[src/rtl/button_event_arbiter.sv]
// rtl/button_event_arbiter.sv - latches button press pulses and arbitrates them round-robin into a valid/ready event stream
//
// Ports:
//   CLK         system clock, all logic on posedge
//   RESET       synchronous active-high reset
//   PULSE       single-cycle press pulses, one bit per button
//   EVT_VALID   event offered to the consumer
//   EVT_ID      index of the offered button
//   EVT_READY   consumer accepts the event
//   PENDING     latched, not-yet-granted requests
//   DROP_COUNT  saturating count of cycles with at least one dropped press
//   BUSY        high whenever the FSM is not idle

module button_event_arbiter #(
    parameter int NUM_BTN        = 5,
    parameter int HOLDOFF_CYCLES = 4,
    parameter int CNT_W          = 8
) (
    input  logic                       CLK,
    input  logic                       RESET,
    input  logic [NUM_BTN-1:0]         PULSE,
    output logic                       EVT_VALID,
    output logic [$clog2(NUM_BTN)-1:0] EVT_ID,
    input  logic                       EVT_READY,
    output logic [NUM_BTN-1:0]         PENDING,
    output logic [CNT_W-1:0]           DROP_COUNT,
    output logic                       BUSY
);

    localparam int ID_W = $clog2(NUM_BTN);
    localparam int HC_W = (HOLDOFF_CYCLES < 1) ? 1 : $clog2(HOLDOFF_CYCLES + 1);

    typedef enum logic [1:0] {
        IDLE    = 2'd0,
        OFFER   = 2'd1,
        HOLDOFF = 2'd2
    } state_t;

    state_t              state;
    state_t              state_next;
    logic [NUM_BTN-1:0]  pending;
    logic [NUM_BTN-1:0]  grant_clr;
    logic [ID_W-1:0]     last_grant;
    logic [ID_W-1:0]     evt_id_q;
    logic [ID_W-1:0]     winner;
    logic [ID_W-1:0]     hi_idx;
    logic [ID_W-1:0]     lo_idx;
    logic                hi_found;
    logic                lo_found;
    logic                grant;
    logic [HC_W-1:0]     hold_cnt;
    logic [HC_W-1:0]     hold_next;
    logic [CNT_W-1:0]    drop_count;
    logic                drop_any;

    // Round-robin pick: the lowest pending index above last_grant wins;
    // if none exists the search wraps, so the lowest pending index overall wins.
    always_comb begin
        hi_found = 1'b0;
        lo_found = 1'b0;
        hi_idx   = '0;
        lo_idx   = '0;
        for (int i = 0; i < NUM_BTN; i++) begin
            if (pending[i] && !hi_found && (i > int'(last_grant))) begin
                hi_found = 1'b1;
                hi_idx   = ID_W'(i);
            end
            if (pending[i] && !lo_found) begin
                lo_found = 1'b1;
                lo_idx   = ID_W'(i);
            end
        end
        winner = hi_found ? hi_idx : lo_idx;
    end

    always_comb begin
        state_next = state;
        hold_next  = hold_cnt;
        grant      = 1'b0;
        case (state)
            IDLE: begin
                if (lo_found) begin
                    grant      = 1'b1;
                    state_next = OFFER;
                end
            end
            OFFER: begin
                if (EVT_READY) begin
                    if (HOLDOFF_CYCLES > 0) begin
                        state_next = HOLDOFF;
                        hold_next  = HC_W'(HOLDOFF_CYCLES);
                    end else begin
                        state_next = IDLE;
                    end
                end
            end
            HOLDOFF: begin
                hold_next = hold_cnt - 1'b1;
                if (hold_cnt == HC_W'(1)) begin
                    state_next = IDLE;
                end
            end
            default: state_next = IDLE;
        endcase
    end

    always_comb begin
        grant_clr = '0;
        if (grant) begin
            grant_clr[winner] = 1'b1;
        end
    end

    // A pulse on the bit being granted this cycle is a fresh request, not a drop.
    assign drop_any = |(PULSE & pending & ~grant_clr);

    always_ff @(posedge CLK) begin
        if (RESET) begin
            state <= IDLE;
        end else begin
            state <= state_next;
        end
    end

    always_ff @(posedge CLK) begin
        if (RESET) begin
            pending    <= '0;
            evt_id_q   <= '0;
            last_grant <= ID_W'(NUM_BTN - 1);
            hold_cnt   <= '0;
            drop_count <= '0;
        end else begin
            pending  <= (pending & ~grant_clr) | PULSE;
            hold_cnt <= hold_next;
            if (grant) begin
                evt_id_q   <= winner;
                last_grant <= winner;
            end
            if (drop_any && (drop_count != {CNT_W{1'b1}})) begin
                drop_count <= drop_count + 1'b1;
            end
        end
    end

    assign EVT_VALID  = (state == OFFER);
    assign BUSY       = (state != IDLE);
    assign EVT_ID     = evt_id_q;
    assign PENDING    = pending;
    assign DROP_COUNT = drop_count;

endmodule

[config.mk]
export PLATFORM = ihp-sg13g2
export DESIGN_NAME = button_event_arbiter
export DESIGN_NICKNAME = d
export VERILOG_FILES = /design/src/rtl/button_event_arbiter.sv
export SDC_FILE = /design/constraint.sdc
export NUM_CORES = 1
export LEC_CHECK = 0
export BUFFER_PORTS_ARGS = -buffer_cell sg13g2_buf_2
export CAP_MARGIN = 20
export CORE_MARGIN = 22
export CORE_UTILIZATION = 60
export DETAILED_ROUTE_END_ITERATION = 10
export PLACE_DENSITY = 0.95
export SLEW_MARGIN = 20
export SYNTH_ARGS = -nofsm -noshare
export SYNTH_HDL_FRONTEND = slang
export SYNTH_SLANG_ARGS = --single-unit
[constraint.sdc]
create_clock -name CLK -period 4.44 [get_ports CLK]
set_input_delay 0.444 -clock CLK [delete_from_list [all_inputs] [get_ports CLK]]
set_output_delay 0.444 -clock CLK [all_outputs]
set_load 0.02 [all_outputs]
[ihp-sg13g2_excerpts/config.mk]
# From ihp-sg13g2/config.mk (excerpt)
# The design's config.mk overrides what is set with ?=.
export DONT_USE_CELLS += \
sg13g2_lgcp_1 \
sg13g2_sighold \
sg13g2_slgcp_1 \
sg13g2_dfrbp_2
export CORE_MARGIN ?= 17.5
export PLACE_DENSITY ?= 0.65
export MIN_ROUTING_LAYER    ?= Metal2
export MAX_ROUTING_LAYER    ?= Metal5
[ihp-sg13g2_excerpts/tech.lef]
# From ihp-sg13g2/lef/sg13g2_tech.lef (excerpt)
LAYER Metal1
  TYPE ROUTING ;
  DIRECTION HORIZONTAL ;
  PITCH 0.42 ;
  WIDTH 0.16 ;
END Metal1
LAYER Metal2
  TYPE ROUTING ;
  DIRECTION VERTICAL ;
  PITCH 0.48 ;
  WIDTH 0.20 ;
END Metal2
LAYER Metal3
  TYPE ROUTING ;
  DIRECTION HORIZONTAL ;
  PITCH 0.42 ;
  WIDTH 0.20 ;
END Metal3
LAYER Metal4
  TYPE ROUTING ;
  DIRECTION VERTICAL ;
  PITCH 0.48 ;
  WIDTH 0.20 ;
END Metal4
LAYER Metal5
  TYPE ROUTING ;
  DIRECTION HORIZONTAL ;
  PITCH 0.42 ;
  WIDTH 0.20 ;
END Metal5
# From ihp-sg13g2/lef/sg13g2_stdcell.lef (excerpt)
SITE CoreSite
  CLASS CORE ;
  SIZE 0.48 BY 3.78 ;
END CoreSite
[ihp-sg13g2_excerpts/setRC.tcl]
# From ihp-sg13g2/setRC.tcl (excerpt)
# Resistance in kohm and capacitance in pF, per um of wire. Final timing uses extracted values instead.
set_layer_rc -layer Metal2 -resistance 2.53519E-03 -capacitance 1.69121E-04
set_layer_rc -layer Metal3 -resistance 1.54329E-03 -capacitance 1.82832E-04
set_layer_rc -layer Metal4 -resistance 6.31424E-04 -capacitance 1.66454E-04
set_layer_rc -layer Metal5 -resistance 6.84051E-04 -capacitance 8.57431E-05
set_wire_rc -signal -resistance 2.07259E-03 -capacitance 1.73072E-04
set_wire_rc -clock -resistance 2.48603E-03 -capacitance 1.44812E-04
[ihp-sg13g2_excerpts/cells.lib]
/* Parts of the Liberty data used for synthesis and timing (excerpt, values as in the source). It
   holds, for a selection of cell families, the type with the most instances after synthesis (run
   1). Some cells of the worst setup path after layout (run 1) are included. Delay tables are given
   for some arcs of that path, cut to the rows and columns near its slews and loads. Of an arc's
   conditions, only those that set its delay on the path are kept. Everything else is left out. */
/* ihp-sg13g2/lib/sg13g2_stdcell_typ_1p20V_25C.lib */
library (sg13g2_stdcell_typ_1p20V_25C) {
  delay_model : table_lookup;
  capacitive_load_unit (1,pf);
  leakage_power_unit : "1pW";
  time_unit : "1ns";
  voltage_unit : "1V";
  input_threshold_pct_fall : 50;
  input_threshold_pct_rise : 50;
  nom_temperature : 25;
  nom_voltage : 1.2;
  output_threshold_pct_fall : 50;
  output_threshold_pct_rise : 50;
  slew_lower_threshold_pct_fall : 20;
  slew_lower_threshold_pct_rise : 20;
  slew_upper_threshold_pct_fall : 80;
  slew_upper_threshold_pct_rise : 80;
  operating_conditions (sg13g2_stdcell_typ_1p20V_25C) {
    process : 1;
    temperature : 25;
    voltage : 1.2;
  }
  lu_table_template (TIMING_DELAY_7x7ds1) {
    variable_1 : input_net_transition;
    variable_2 : total_output_net_capacitance;
  }
  cell (sg13g2_a21o_1) {
    area : 12.7008;
    pin (X) {
      direction : "output";
      function : "((A1*A2)+B1)";
      max_capacitance : 0.3;
      timing () {
        related_pin : "A2";
        timing_sense : positive_unate;
        timing_type : combinational;
        when : "!B1";
        cell_rise (TIMING_DELAY_7x7ds1) {
          index_1 ("0.0966, 0.174, 0.3294");
          index_2 ("0.001, 0.0234");
          values ( \
            "0.117911, 0.188922", \
            "0.142171, 0.214277", \
            "0.17877, 0.252846" \
          );
        }
      }
    }
    pin (A1) {
      direction : "input";
      capacitance : 0.00271758;
    }
    pin (A2) {
      direction : "input";
      capacitance : 0.00280734;
    }
    pin (B1) {
      direction : "input";
      capacitance : 0.00263163;
    }
  }
  cell (sg13g2_a21oi_1) {
    area : 9.072;
    cell_leakage_power : 114.477;
    pin (Y) {
      direction : "output";
      function : "!((A1*A2)+B1)";
      max_capacitance : 0.3;
    }
    pin (A1) {
      direction : "input";
      capacitance : 0.00301392;
    }
    pin (A2) {
      direction : "input";
      capacitance : 0.00304949;
    }
    pin (B1) {
      direction : "input";
      capacitance : 0.00287829;
    }
  }
  cell (sg13g2_buf_1) {
    area : 7.2576;
    pin (X) {
      direction : "output";
      function : "A";
      max_capacitance : 0.3;
      timing () {
        related_pin : "A";
        timing_sense : positive_unate;
        timing_type : combinational;
        cell_rise (TIMING_DELAY_7x7ds1) {
          index_1 ("0.0186, 0.0966");
          index_2 ("0.0234, 0.039, 0.0648");
          values ( \
            "0.115315, 0.158891, 0.230819", \
            "0.149228, 0.192875, 0.26469" \
          );
        }
      }
    }
    pin (A) {
      direction : "input";
      capacitance : 0.00226339;
    }
  }
  cell (sg13g2_dfrbpq_1) {
    area : 48.9888;
    cell_leakage_power : 510.516;
    pin (Q) {
      direction : "output";
      function : "IQ";
      max_capacitance : 0.3;
    }
    pin (CLK) {
      direction : "input";
      capacitance : 0.00276968;
    }
    pin (D) {
      direction : "input";
      capacitance : 0.00141962;
    }
    pin (RESET_B) {
      direction : "input";
      capacitance : 0.00508666;
    }
    ff (IQ,IQN) {
      clear : "RESET_B'";
      clocked_on : "CLK";
      next_state : "D";
    }
  }
  cell (sg13g2_nand2_1) {
    area : 7.2576;
    cell_leakage_power : 81.2456;
    pin (Y) {
      direction : "output";
      function : "!(A*B)";
      max_capacitance : 0.3;
    }
    pin (A) {
      direction : "input";
      capacitance : 0.00288593;
    }
    pin (B) {
      direction : "input";
      capacitance : 0.00297812;
    }
  }
  cell (sg13g2_nand4_1) {
    area : 10.8864;
    pin (Y) {
      direction : "output";
      function : "!(A*B*C*D)";
      max_capacitance : 0.3;
      timing () {
        related_pin : "D";
        timing_sense : negative_unate;
        timing_type : combinational;
        cell_fall (TIMING_DELAY_7x7ds1) {
          index_1 ("0.0186, 0.0966, 0.174");
          index_2 ("0.039, 0.0648");
          values ( \
            "0.383439, 0.585524", \
            "0.412895, 0.615797", \
            "0.436884, 0.639755" \
          );
        }
      }
    }
    pin (A) {
      direction : "input";
      capacitance : 0.00287103;
    }
    pin (B) {
      direction : "input";
      capacitance : 0.00301034;
    }
    pin (C) {
      direction : "input";
      capacitance : 0.00302907;
    }
    pin (D) {
      direction : "input";
      capacitance : 0.00299934;
    }
  }
  cell (sg13g2_nor2_1) {
    area : 7.2576;
    cell_leakage_power : 82.9235;
    pin (Y) {
      direction : "output";
      function : "!(A+B)";
      max_capacitance : 0.3;
    }
    pin (A) {
      direction : "input";
      capacitance : 0.00304068;
    }
    pin (B) {
      direction : "input";
      capacitance : 0.00291906;
    }
  }
  cell (sg13g2_o21ai_1) {
    area : 9.072;
    cell_leakage_power : 126.64;
    pin (Y) {
      direction : "output";
      function : "!((A1+A2)*B1)";
      max_capacitance : 0.3;
      timing () {
        related_pin : "A2";
        timing_sense : negative_unate;
        timing_type : combinational;
        cell_rise (TIMING_DELAY_7x7ds1) {
          index_1 ("0.174, 0.3294, 0.6408");
          index_2 ("0.001, 0.0234, 0.039");
          values ( \
            "0.108542, 0.286795, 0.394957", \
            "0.138326, 0.351492, 0.466028", \
            "0.182284, 0.454787, 0.590403" \
          );
        }
      }
    }
    pin (A1) {
      direction : "input";
      capacitance : 0.00337155;
    }
    pin (A2) {
      direction : "input";
      capacitance : 0.0033406;
    }
    pin (B1) {
      direction : "input";
      capacitance : 0.00320963;
    }
  }
  cell (sg13g2_or2_1) {
    area : 9.072;
    pin (X) {
      direction : "output";
      function : "(A+B)";
      max_capacitance : 0.3;
      timing () {
        related_pin : "A";
        timing_sense : positive_unate;
        timing_type : combinational;
        cell_rise (TIMING_DELAY_7x7ds1) {
          index_1 ("0.0966, 0.174");
          index_2 ("0.001, 0.0234, 0.039");
          values ( \
            "0.0935304, 0.160028, 0.203514", \
            "0.117497, 0.184864, 0.228309" \
          );
        }
      }
    }
    pin (A) {
      direction : "input";
      capacitance : 0.00246875;
    }
    pin (B) {
      direction : "input";
      capacitance : 0.00229712;
    }
  }
}
### Use of the excerpt's cells after synthesis (run 1)

Cells by type:

| cell type | count | total area (um^2) |
|---|---|---|
| dfrbpq_1 | 22 | 1,077.8 |
| o21ai_1 | 19 | 172.4 |
| nand2_1 | 19 | 137.9 |
| nor2_1 | 17 | 123.4 |
| a21oi_1 | 16 | 145.2 |
| or2_1 | 4 | 36.3 |
| buf_1 | 3 | 21.8 |
| a21o_1 | 2 | 25.4 |
| nand4_1 | 2 | 21.8 |
| types not in the excerpt (18) | 74 | 765.6 |
| all cells | 178 | 2,527.3 |

### Slew, load and delay along the final worst setup path (run 1)

Extracted parasitics: loads include the wires, and delays are computed at the effective capacitance, not at the whole load.

| start of the path | value |
|---|---|
| path kind | register -> register |
| clock arrival at the launching flip-flop | 0.2014 ns |

Arc by arc:

| cell type | pins | edges | input wire delay (ns) | input transition (ns) | fanout | load capacitance (pF) | arc delay (ns) | arrival at the output (ns) |
|---|---|---|---|---|---|---|---|---|
| dfrbpq_1 | CLK->Q | rise->rise | 0.0000 | 0.0649 | 4 | 0.0188 | 0.2307 | 0.4321 |
| buf_1 | A->X | rise->rise | 0.0002 | 0.0842 | 6 | 0.0238 | 0.1450 | 0.5773 |
| or2_1 | A->X | rise->rise | 0.0001 | 0.1035 | 4 | 0.0186 | 0.1478 | 0.7252 |
| a22oi_1 | A2->Y | rise->fall | 0.0001 | 0.0838 | 2 | 0.0100 | 0.1140 | 0.8392 |
| a221oi_1 | B2->Y | fall->rise | 0.0000 | 0.0946 | 5 | 0.0218 | 0.3223 | 1.1615 |
| a21o_1 | A2->X | rise->rise | 0.0002 | 0.3268 | 2 | 0.0079 | 0.2008 | 1.3626 |
| nand4_1 | D->Y | rise->fall | 0.0001 | 0.0530 | 8 | 0.0398 | 0.4021 | 1.7648 |
| o21ai_1 | A2->Y | fall->rise | 0.0007 | 0.4520 | 1 | 0.0061 | 0.2094 | 1.9749 |
| nand3_1 | C->Y | rise->fall | 0.0001 | 0.1557 | 1 | 0.0039 | 0.1150 | 2.0900 |

| end of the path | value |
|---|---|
| arrival time | 2.0900 ns |
| data required time | 4.5235 ns |
| slack | 2.4335 ns |

==> run summary, run 1 <==
Hold buffer count at cts: 0
Hold Vio Cnt, Final: 0
Critical register-to-register path endpoint: DROP_COUNT[1]
Signed area change from the synthesized netlist to the final layout: 13.6%
Standard-cell row count: 16
Category of cells accounting for the largest share of critical-path delay: compound AO/OA/AOI/OAI gates
Clock sink count: 22
Transition time at the pin with the least slew margin: 452 ps
Cell total after placement: 222
Chip width: 109 microns
Number of design-rule violations left by the first detailed-router iteration: 102
Final standard cell utilization of the core: 73.2%
CP Depth: 8
Via count normalized by instance count: 5.96
Time the worst path needs with I/O delays and setup: 2010 ps
Path class of the lowest-slack min-delay path: flop to flop
Routability cong.: 0.524
Cell with the biggest individual delay on the critical path: sg13g2_nand4_1
Static leakage: 0.0780 uW
Via count of the routed design: 1365
Type of the worst setup path: flop to flop
Final Non-Filler Cells: 229
Largest fanout of any net on the critical path: 8
Setup fix buffers added after clock tree synthesis: 0
Startpoint Class: flop
Routed wire length per instance: 21.6 microns
PostCTS Resize Cnt: 0
Maximum number of pins on one net before global-route repair: 9
Required time at the endpoint of the critical path: 4520 ps
Number of global-route vias before repair: 1346
Total iterations of the first detailed-routing run: 4
Count of buffers inserted at the top-level ports: 25
Syn. warnings: 1
CTS tree: built
Number of tap cells added at floorplan: 0
Run status: completed
R2R cell count: 8
Summed negative setup slack over all endpoints: 0 ps
Final worst-path cycle share: 45.2%
Critical path origin: PENDING[3]
Number of pins exceeding their max-slew limit in the final report: 0
Multiplexer share of the synthesized area: 0%
Synth area leaders: sg13g2_dfrbpq_1 43%, sg13g2_o21ai_1 6.8%, sg13g2_a21oi_1 5.7%
Synthesized-area fraction occupied by xor and xnor cells: 0.574%
Main combinational cell family by area after synthesis: simple AND/OR/NAND/NOR gates
Detailed Route WL: 4940 microns
Max Fclk: 498 MHz
Setup crit end kind: flop
R2R setup slack: 2430 ps
Detailed placer's ending HPWL: 3980 microns
Number of filler instances in the final layout: 194
Area of the die: 11900 sq um
Register bit count reported by yosys: 22
Root Buffer: sg13g2_buf_2
Final instance area: 2870 sq um
Global route overflow: 0
Commonest non-fill, non-tap cells in the layout: 30 x sg13g2_buf_2, 22 x sg13g2_dfrbpq_1, 22 x sg13g2_tiehi, 19 x sg13g2_nand2_1, 19 x sg13g2_o21ai_1
Number of buffers between clock root and the deepest sink: 2
Sequential area share after synthesis: 42.6%
Deepest level of the CTS H-tree: 2
Cell taking the most area after synthesis: sg13g2_dfrbpq_1
Longest individual stage delay on the worst path: 400 ps
Area share of and/or/nand/nor cells after synthesis: 32.1%
Initial cell density of the core: 64.5%
Worst clock skew: 7.17 ps
Number of nets with antenna violations after detailed routing: 0
Launch instance of the worst register-to-register path: PENDING[3]
Area of the mapped netlist: 2530 sq um
Average cell area after synthesis: 14.2 sq um
RSZ-0062 raised after global routing: no
Top cell type's share of synthesized area: 42.6%
Final setup vio count: 0
Worst supply voltage drop on vdd: 1150 uV
Data arrival time of the critical path: 2090 ps
Number of different library cells in the post-synthesis netlist: 27
Critical path, cell by cell: buf_1 -> or2_1 -> a22oi_1 -> a221oi_1 -> a21o_1 -> nand4_1 -> o21ai_1 -> nand3_1
Synthesized instance count: 178
Die span in y: 109 microns
Drc violations: 0
Clock latency on the worst-skew pair: 200 ps
Slew headroom: 82.0%
Cell Pwr Density: 164 nW/um^2
Post-Place Cell Area: 2810 sq um
Overall global routing resource usage: 6.24%
Wire length of the first global-routing pass: 8360 microns
Antenna diode count: 0
Most frequently used flop master after synthesis: sg13g2_dfrbpq_1
Core area: 3920 sq um
Clock slew at the register clock pins of the worst setup and hold paths: 60 ps
Antenna violations before repair: 0
Most common cell after layout, fill and taps aside: sg13g2_buf_2
Nets: 237
Compound-cell area share of the yosys netlist: 17.2%
MaxCap Viol Count: 0
Number of clock buffers inserted by TritonCTS: 5
Number of max-fanout violations in the final report: 0
Capturing instance or port of the critical path: DROP_COUNT[1]
Total buffers and inverters traversed by the critical path: 1
Number of top-level pins: 26
Share of cells above drive strength 1: 14.4%
==> per-stage QoR <==
step           setup WS (ps)  power, uW  hold WS [ps]
4_1_cts                 2480        471           318
5_1_grt                 2240        496           349
2_1_floorplan           2940        384           299
3_3_place_gp            2640        402           291
3_5_place_dp            2500        408           300
6_report                2430        470           311
==> sequential cells by signal, summed over array words and instances, names as in the netlist <==
name        count
hold_cnt        3
last_grant      3
state           2
PENDING         5
EVT_ID          1
DROP_COUNT      8
==> worst register-to-register path, stage by stage, from the launching register on <==
cell and delay [ps]:
sg13g2_dfrbpq_1 230, sg13g2_buf_1 150, sg13g2_or2_1 150, sg13g2_a22oi_1 110, sg13g2_a221oi_1 320, sg13g2_a21o_1 200
sg13g2_nand4_1 400, sg13g2_o21ai_1 210, sg13g2_nand3_1 120
==> worst min path at each step <==
stage                startpoint          end  depth (start not counted)
floorplan           hold_cnt[1]  hold_cnt[1]                          2
global placement      EVT_ID[2]    EVT_ID[2]                          2
detailed placement    EVT_ID[2]    EVT_ID[2]                          2
CTS                   EVT_ID[2]    EVT_ID[2]                          2
global route          EVT_ID[2]    EVT_ID[2]                          2
finish                EVT_ID[2]    EVT_ID[2]                          2
==> routing by layer <==
metal   wire [microns]  track usage, %  vias up
Metal5               0               0        -
Metal4             224           0.320        0
Metal3            1870            8.47       52
Metal2            2850            17.4      605
Metal1               -               -      708
==> synthesized netlist by cell type (4+ instances only) <==
master            n
sg13g2_nand2_1   19
sg13g2_or2_1      4
sg13g2_nor3_1     7
sg13g2_nand3_1   13
sg13g2_a21oi_1   16
sg13g2_nor2_1    17
sg13g2_and2_1     6
sg13g2_nand2b_1   8
sg13g2_nor2b_1    8
sg13g2_inv_1     10
sg13g2_dfrbpq_1  22
sg13g2_o21ai_1   19
sg13g2_a221oi_1   4
==> cell families (layout without fill, tap and decap cells) <==
| kind of cell | Yosys count | count (layout) |
|---|---|---|
| AO/OA/AOI/OAI | 44 | 44 |
| buffers and inverters | 17 | 47 |
| AND/OR/NAND/NOR | 93 | 93 |
| XOR/XNOR | 1 | 1 |
| flip-flops | 22 | 22 |
| other | 1 | 22 |
==> power breakdown <==
part           total (uW)  internal [uW]  switching [uW]
clock network        65.5           23.8            41.7
logic                99.6           37.0            62.5
registers             305            289            15.4
==> layout make-up <==
class	instances	area, sq um	area share (%)
inverter	10	54.4	1.90
multi-input combinational	138	1260	43.9
timing repair buffer	30	263	9.17
clock buffer	5	45.4	1.58
clock inverter	2	10.9	0.379
sequential	22	1080	37.5
tie	22	160	5.56
Power figures use the tool's default switching activity.
==> run 2: changes to the inputs <==
--- a/config.mk
+++ b/config.mk
@@ -8,9 +8,9 @@
 export BUFFER_PORTS_ARGS = -buffer_cell sg13g2_buf_2
 export CAP_MARGIN = 20
 export CORE_MARGIN = 22
-export CORE_UTILIZATION = 60
+export CORE_UTILIZATION = 51
 export DETAILED_ROUTE_END_ITERATION = 10
-export PLACE_DENSITY = 0.95
+export PLACE_DENSITY = 0.88
 export SLEW_MARGIN = 20
 export SYNTH_ARGS = -nofsm -noshare
 export SYNTH_HDL_FRONTEND = slang
==> constraint.sdc (replaced) <==
create_clock -name CLK -period 1.8 [get_ports CLK]
set_input_delay 0.18 -clock CLK [delete_from_list [all_inputs] [get_ports CLK]]
set_output_delay 0.18 -clock CLK [all_outputs]
set_load 0.02 [all_outputs]
==> run summary, run 2 (synthesis results as in run 1) <==
Run status: completed (unchanged)
Number of nets with antenna violations after detailed routing: 0 (unchanged)
Signed area change from the synthesized netlist to the final layout: 15.5% (was 13.6%)
PostCTS Resize Cnt: 0 (unchanged)
Nets: 240 (was 237)
Setup crit end kind: flop (unchanged)
Overall global routing resource usage: 5.35% (was 6.24%)
Initial cell density of the core: 53.0% (was 64.5%)
R2R cell count: 8 (unchanged)
Capturing instance or port of the critical path: DROP_COUNT[6] (was DROP_COUNT[1])
Count of buffers inserted at the top-level ports: 25 (unchanged)
Share of cells above drive strength 1: 14.2% (was 14.4%)
Commonest non-fill, non-tap cells in the layout: 25 x sg13g2_buf_2, 22 x sg13g2_dfrbpq_1, 22 x sg13g2_tiehi, 19 x sg13g2_nand2_1, 19 x sg13g2_o21ai_1 (was 30 x sg13g2_buf_2, 22 x sg13g2_dfrbpq_1, 22 x sg13g2_tiehi, 19 x sg13g2_nand2_1, 19 x sg13g2_o21ai_1)
Final Hold Slack: 157 ps (was 311 ps)
Time the worst path needs with I/O delays and setup: 1650 ps (was 2010 ps)
Path class of the lowest-slack min-delay path: input port to flop (was flop to flop)
R2R setup slack: 150 ps (was 2430 ps)
Cell Pwr Density: 418 nW/um^2 (was 164 nW/um^2)
Slew headroom: 86.7% (was 82.0%)
Final setup vio count: 0 (unchanged)
Number of buffers between clock root and the deepest sink: 2 (unchanged)
Routability cong.: 0.505 (was 0.524)
Transition time at the pin with the least slew margin: 335 ps (was 452 ps)
Standard-cell row count: 18 (was 16)
Drc violations: 0 (unchanged)
Area used by multi-input combinational logic: 1260 sq um (unchanged)
RSZ-0062 raised after global routing: no (unchanged)
Hold Vio Cnt, Final: 0 (unchanged)
Clock slew at the register clock pins of the worst setup and hold paths: 40 ps (was 60 ps)
Data arrival time of the critical path: 1710 ps (was 2090 ps)
Required time at the endpoint of the critical path: 1860 ps (was 4520 ps)
Routed wire length per instance: 19.9 microns (was 21.6 microns)
Largest fanout of any net on the critical path: 8 (unchanged)
Total iterations of the first detailed-routing run: 4 (unchanged)
Core area: 4770 sq um (was 3920 sq um)
Type of the worst setup path: flop to flop (unchanged)
Clock sink count: 22 (unchanged)
Antenna diode count: 0 (unchanged)
Worst supply voltage drop on vdd: 5810 uV (was 1150 uV)
Number of global-route vias before repair: 1315 (was 1346)
Via count normalized by instance count: 5.78 (was 5.96)
Static leakage: 0.125 uW (was 0.0780 uW)
Area of the die: 13100 sq um (was 11900 sq um)
Final worst-path cycle share: 91.5% (was 45.2%)
CTS tree: built (unchanged)
Number of max-fanout violations in the final report: 0 (unchanged)
Launch instance of the worst register-to-register path: PENDING[3] (unchanged)
Global route overflow: 0 (unchanged)
Detailed placer's ending HPWL: 3660 microns (was 3980 microns)
Detailed Route WL: 4610 microns (was 4940 microns)
Number of pins exceeding their max-slew limit in the final report: 0 (unchanged)
Chip width: 114 microns (was 109 microns)
Hold buffer count at cts: 0 (unchanged)
Critical register-to-register path endpoint: DROP_COUNT[6] (was DROP_COUNT[1])
Startpoint Class: flop (unchanged)
Root Buffer: sg13g2_buf_4 (was sg13g2_buf_2)
Wire length of the first global-routing pass: 7580 microns (was 8360 microns)
Number of design-rule violations left by the first detailed-router iteration: 87 (was 102)
MaxCap Viol Count: 0 (unchanged)
Critical path origin: PENDING[3] (unchanged)
Most common cell after layout, fill and taps aside: sg13g2_buf_2 (unchanged)
Number of filler instances in the final layout: 278 (was 194)
Antenna violations before repair: 0 (unchanged)
Die span in y: 114 microns (was 109 microns)
Clock latency on the worst-skew pair: 190 ps (was 200 ps)
Setup fix buffers added after clock tree synthesis: 0 (unchanged)
Deepest level of the CTS H-tree: 2 (unchanged)
Number of clock buffers inserted by TritonCTS: 5 (unchanged)
Summed negative setup slack over all endpoints: 0 ps (unchanged)
Total area of sequential cells: 1080 sq um (unchanged)
Via count of the routed design: 1341 (was 1365)
Worst clock skew: 3.09 ps (was 7.17 ps)
Max Fclk: 607 MHz (was 498 MHz)
Maximum number of pins on one net before global-route repair: 9 (unchanged)
Number of tap cells added at floorplan: 0 (unchanged)
Max reg flops: 8 (unchanged)
Number of top-level pins: 26 (unchanged)
run 2: cell type report:
cell class	count	share of cell area, %
repair buffers	33	9.76
flip-flops and latches	22	36.9
inverters	10	1.86
multi-input cells	138	43.1
clock buffers	5	2.49
tie cells	22	5.47
clock inverters	2	0.373
run 2: worst min path at each step:
stage	end	slack, ps	cells after the start	startpoint
after floorplan	PENDING[0]	270	2	PULSE[0]
after global placement	EVT_ID[2]	290	2	EVT_ID[2]
after detailed placement	EVT_ID[2]	300	2	EVT_ID[2]
after CTS	PENDING[3]	150	3	PULSE[3]
after global routing	PENDING[2]	150	3	PULSE[2]
final	PENDING[2]	160	3	PULSE[2]
run 2: critical path, stage by stage (launching register included):
cell and delay, ps:
sg13g2_dfrbpq_1 230, sg13g2_buf_1 120, sg13g2_nand2b_1 50, sg13g2_a221oi_1 70
sg13g2_o21ai_1 290, sg13g2_o21ai_1 170, sg13g2_nor2_1 300, sg13g2_o21ai_1 130
sg13g2_a221oi_1 150
run 2: report_power, final:
part	internal (uW)	switching, uW
clock	106	113
sequential	717	37.9
combinational	94.7	150
run 2: routing by layer:
layer	vias up	routed length, microns	share of wire (%)	global-route usage (%)
Metal3	49	1920	42	7.92
Metal2	577	2470	54	14.3
Metal5	-	0	0	0
Metal4	0	222	4.8	0
Metal1	715	-	-	-
run 2: metrics by stage:
stage	cell area, sq um	instances	worst slack (ps)	util, %	total power, uW
6_report	2920	232	154	61.2	1220
3_5_place_dp	2840	225	203	59.5	1000
2_1_floorplan	2680	199	304	-	946
3_3_place_gp	2840	225	203	59.5	1000
5_1_grt	2920	232	10.4	61.2	1280
4_1_cts	2920	232	188	61.2	1220
==> run 3: changes to the inputs <==
==> constraint.sdc (replaced) <==
create_clock -name CLK -period 1.8 [get_ports CLK]
set_input_delay 0 -clock CLK [delete_from_list [all_inputs] [get_ports CLK]]
set_output_delay 0 -clock CLK [all_outputs]
set_load 0.02 [all_outputs]
==> run summary, run 3 (synthesis results as in run 1) <==
Max Fclk: 620 MHz (was 607 MHz)
Deepest level of the CTS H-tree: 2 (unchanged)
Routability cong.: 0.504 (was 0.505)
Standard-cell row count: 18 (unchanged)
DR WL Metal3: 1960 microns (was 1920 microns)
Type of the worst setup path: flop to flop (unchanged)
Number of global-route vias before repair: 1385 (was 1315)
Most common cell after layout, fill and taps aside: sg13g2_buf_2 (unchanged)
Worst clock skew: 5.73 ps (was 3.09 ps)
Via count normalized by instance count: 5.84 (was 5.78)
Metal4 Wirelength: 217 microns (was 222 microns)
RSZ-0062 raised after global routing: no (unchanged)
Summed negative setup slack over all endpoints: 0 ps (unchanged)
Wl on Metal2: 2780 microns (was 2470 microns)
Signed area change from the synthesized netlist to the final layout: 18.2% (was 15.5%)
Global route overflow: 0 (unchanged)
Required time at the endpoint of the critical path: 1850 ps (was 1860 ps)
Share of cells above drive strength 1: 14.4% (was 14.2%)
Maximum number of pins on one net before global-route repair: 9 (unchanged)
Number of nets with antenna violations after detailed routing: 0 (unchanged)
Nets: 244 (was 240)
Worst hold path cell count: 3 (unchanged)
Longest individual stage delay on the worst path: 240 ps (was 300 ps)
Die span in y: 114 microns (unchanged)
Hold Vio Cnt, Final: 0 (unchanged)
Detailed Route WL: 4970 microns (was 4610 microns)
Max reg flops: 8 (unchanged)
CTS tree: built (unchanged)
Area of the die: 13100 sq um (unchanged)
Run status: completed (unchanged)
Total iterations of the first detailed-routing run: 4 (unchanged)
Root Buffer: sg13g2_buf_4 (unchanged)
Number of design-rule violations left by the first detailed-router iteration: 96 (was 87)
Antenna violations before repair: 0 (unchanged)
Clock sink count: 22 (unchanged)
Worst supply voltage drop on vdd: 6250 uV (was 5810 uV)
Routed wire length per instance: 21.1 microns (was 19.9 microns)
Cell with the biggest individual delay on the critical path: sg13g2_o21ai_1 (was sg13g2_nor2_1)
Overall global routing resource usage: 5.64% (was 5.35%)
Data arrival time of the critical path: 1660 ps (was 1710 ps)
Final instance area: 2990 sq um (was 2920 sq um)
Critical path, cell by cell: buf_1 -> nand2b_1 -> a221oi_1 -> o21ai_1 -> o21ai_1 -> or2_1 -> nand2_2 -> a221oi_1 (was buf_1 -> nand2b_1 -> a221oi_1 -> o21ai_1 -> o21ai_1 -> nor2_1 -> o21ai_1 -> a221oi_1)
Drc violations: 0 (unchanged)
Number of filler instances in the final layout: 271 (was 278)
Count of buffers inserted at the top-level ports: 25 (unchanged)
Largest fanout of any net on the critical path: 7 (was 8)
Startpoint Class: flop (unchanged)
Antenna diode count: 0 (unchanged)
Via count of the routed design: 1379 (was 1341)
R2R cell count: 8 (unchanged)
Number of top-level pins: 26 (unchanged)
MaxCap Viol Count: 0 (unchanged)
Cell Pwr Density: 411 nW/um^2 (was 418 nW/um^2)
Total buffers and inverters traversed by the critical path: 1 (unchanged)
Static leakage: 0.122 uW (was 0.125 uW)
Slew headroom: 87.3% (was 86.7%)
Setup crit end kind: flop (unchanged)
Number of tap cells added at floorplan: 0 (unchanged)
Final standard cell utilization of the core: 62.7% (was 61.2%)
Wire length of the first global-routing pass: 8050 microns (was 7580 microns)
Clock slew at the register clock pins of the worst setup and hold paths: 40 ps (about the same)
Path class of the lowest-slack min-delay path: input port to flop (unchanged)
Post-Place Cell Area: 2840 sq um (unchanged)
Category of cells accounting for the largest share of critical-path delay: compound AO/OA/AOI/OAI gates (unchanged)
Number of max-fanout violations in the final report: 0 (unchanged)
Number of buffers between clock root and the deepest sink: 2 (unchanged)
Commonest non-fill, non-tap cells in the layout: 25 x sg13g2_buf_2, 22 x sg13g2_dfrbpq_1, 22 x sg13g2_tiehi, 19 x sg13g2_nand2_1, 19 x sg13g2_o21ai_1 (unchanged)
Initial cell density of the core: 53.0% (unchanged)
Final worst-path cycle share: 89.6% (was 91.5%)
Core area: 4770 sq um (unchanged)
Number of clock buffers inserted by TritonCTS: 5 (unchanged)
Detailed placer's ending HPWL: 3760 microns (was 3660 microns)
Setup fix buffers added after clock tree synthesis: 0 (unchanged)
Transition time at the pin with the least slew margin: 318 ps (was 335 ps)
Time the worst path needs with I/O delays and setup: 1610 ps (was 1650 ps)
CP Depth: 8 (unchanged)
Number of pins exceeding their max-slew limit in the final report: 0 (unchanged)
Final setup vio count: 0 (unchanged)
Chip width: 114 microns (unchanged)
Clock latency on the worst-skew pair: 190 ps (about the same)
==> run 3: final timing paths <==
path | slack, ps | startpoint | endpoint
worst min-delay path | 20 | EVT_READY | state[0]
worst max register to register | 190 | PENDING[3] | DROP_COUNT[6]
worst max-delay path | 190 | PENDING[3] | DROP_COUNT[6]
worst min register to register | 300 | EVT_ID[2] | EVT_ID[2]
==> run 3: power by group <==
part / internal (uW) / switching [uW]
logic: 99.6 / 156
registers: 717 / 37.2
clock network: 106 / 111
==> run 3: what timing repair did <==
action	CTS	global route
gates resized for setup	0	1
setup endpoints to repair	0	1
endpoints found under the hold margin	4	0
hold buffers	4	0
==> run 3: worst reg2reg max path, stage by stage, from the launching register on <==
cell and delay, ps:
sg13g2_dfrbpq_1 230, sg13g2_buf_1 140, sg13g2_nand2b_1 70, sg13g2_a221oi_1 150, sg13g2_o21ai_1 210, sg13g2_o21ai_1 240
sg13g2_or2_1 220, sg13g2_nand2_2 70, sg13g2_a221oi_1 140
==> run 3: through the flow <==
step           hold slack, ps  worst slack [ps]  total power, uW  cells
4_1_cts                  14.1               151             1230    236
5_1_grt                  16.3              55.5             1280    236
3_3_place_gp              170               196             1000    225
2_1_floorplan            94.5               304              946    199
6_report                 16.5               187             1230    236
3_5_place_dp              174               185             1010    225
==> run 3: layout make-up <==
| class | count | area [sq um] | area share (%) |
|---|---|---|---|
| repair buffers | 37 | 350 | 11.7 |
| tie cells | 22 | 160 | 5.34 |
| inverters | 10 | 54.4 | 1.82 |
| flip-flops and latches | 22 | 1080 | 36.1 |
| clock inverters | 2 | 10.9 | 0.364 |
| clock buffers | 5 | 72.6 | 2.43 |
| multi-input cells | 138 | 1260 | 42.3 |
==> run 3: layer usage <==
metal / global-route usage [%] / part of all wire, % / up-vias
Metal5: 0 / 0.080 / -
Metal1: - / - / 726
Metal2: 15.5 / 56 / 601
Metal4: 0.0760 / 4.4 / 2
Metal3: 7.98 / 39 / 50
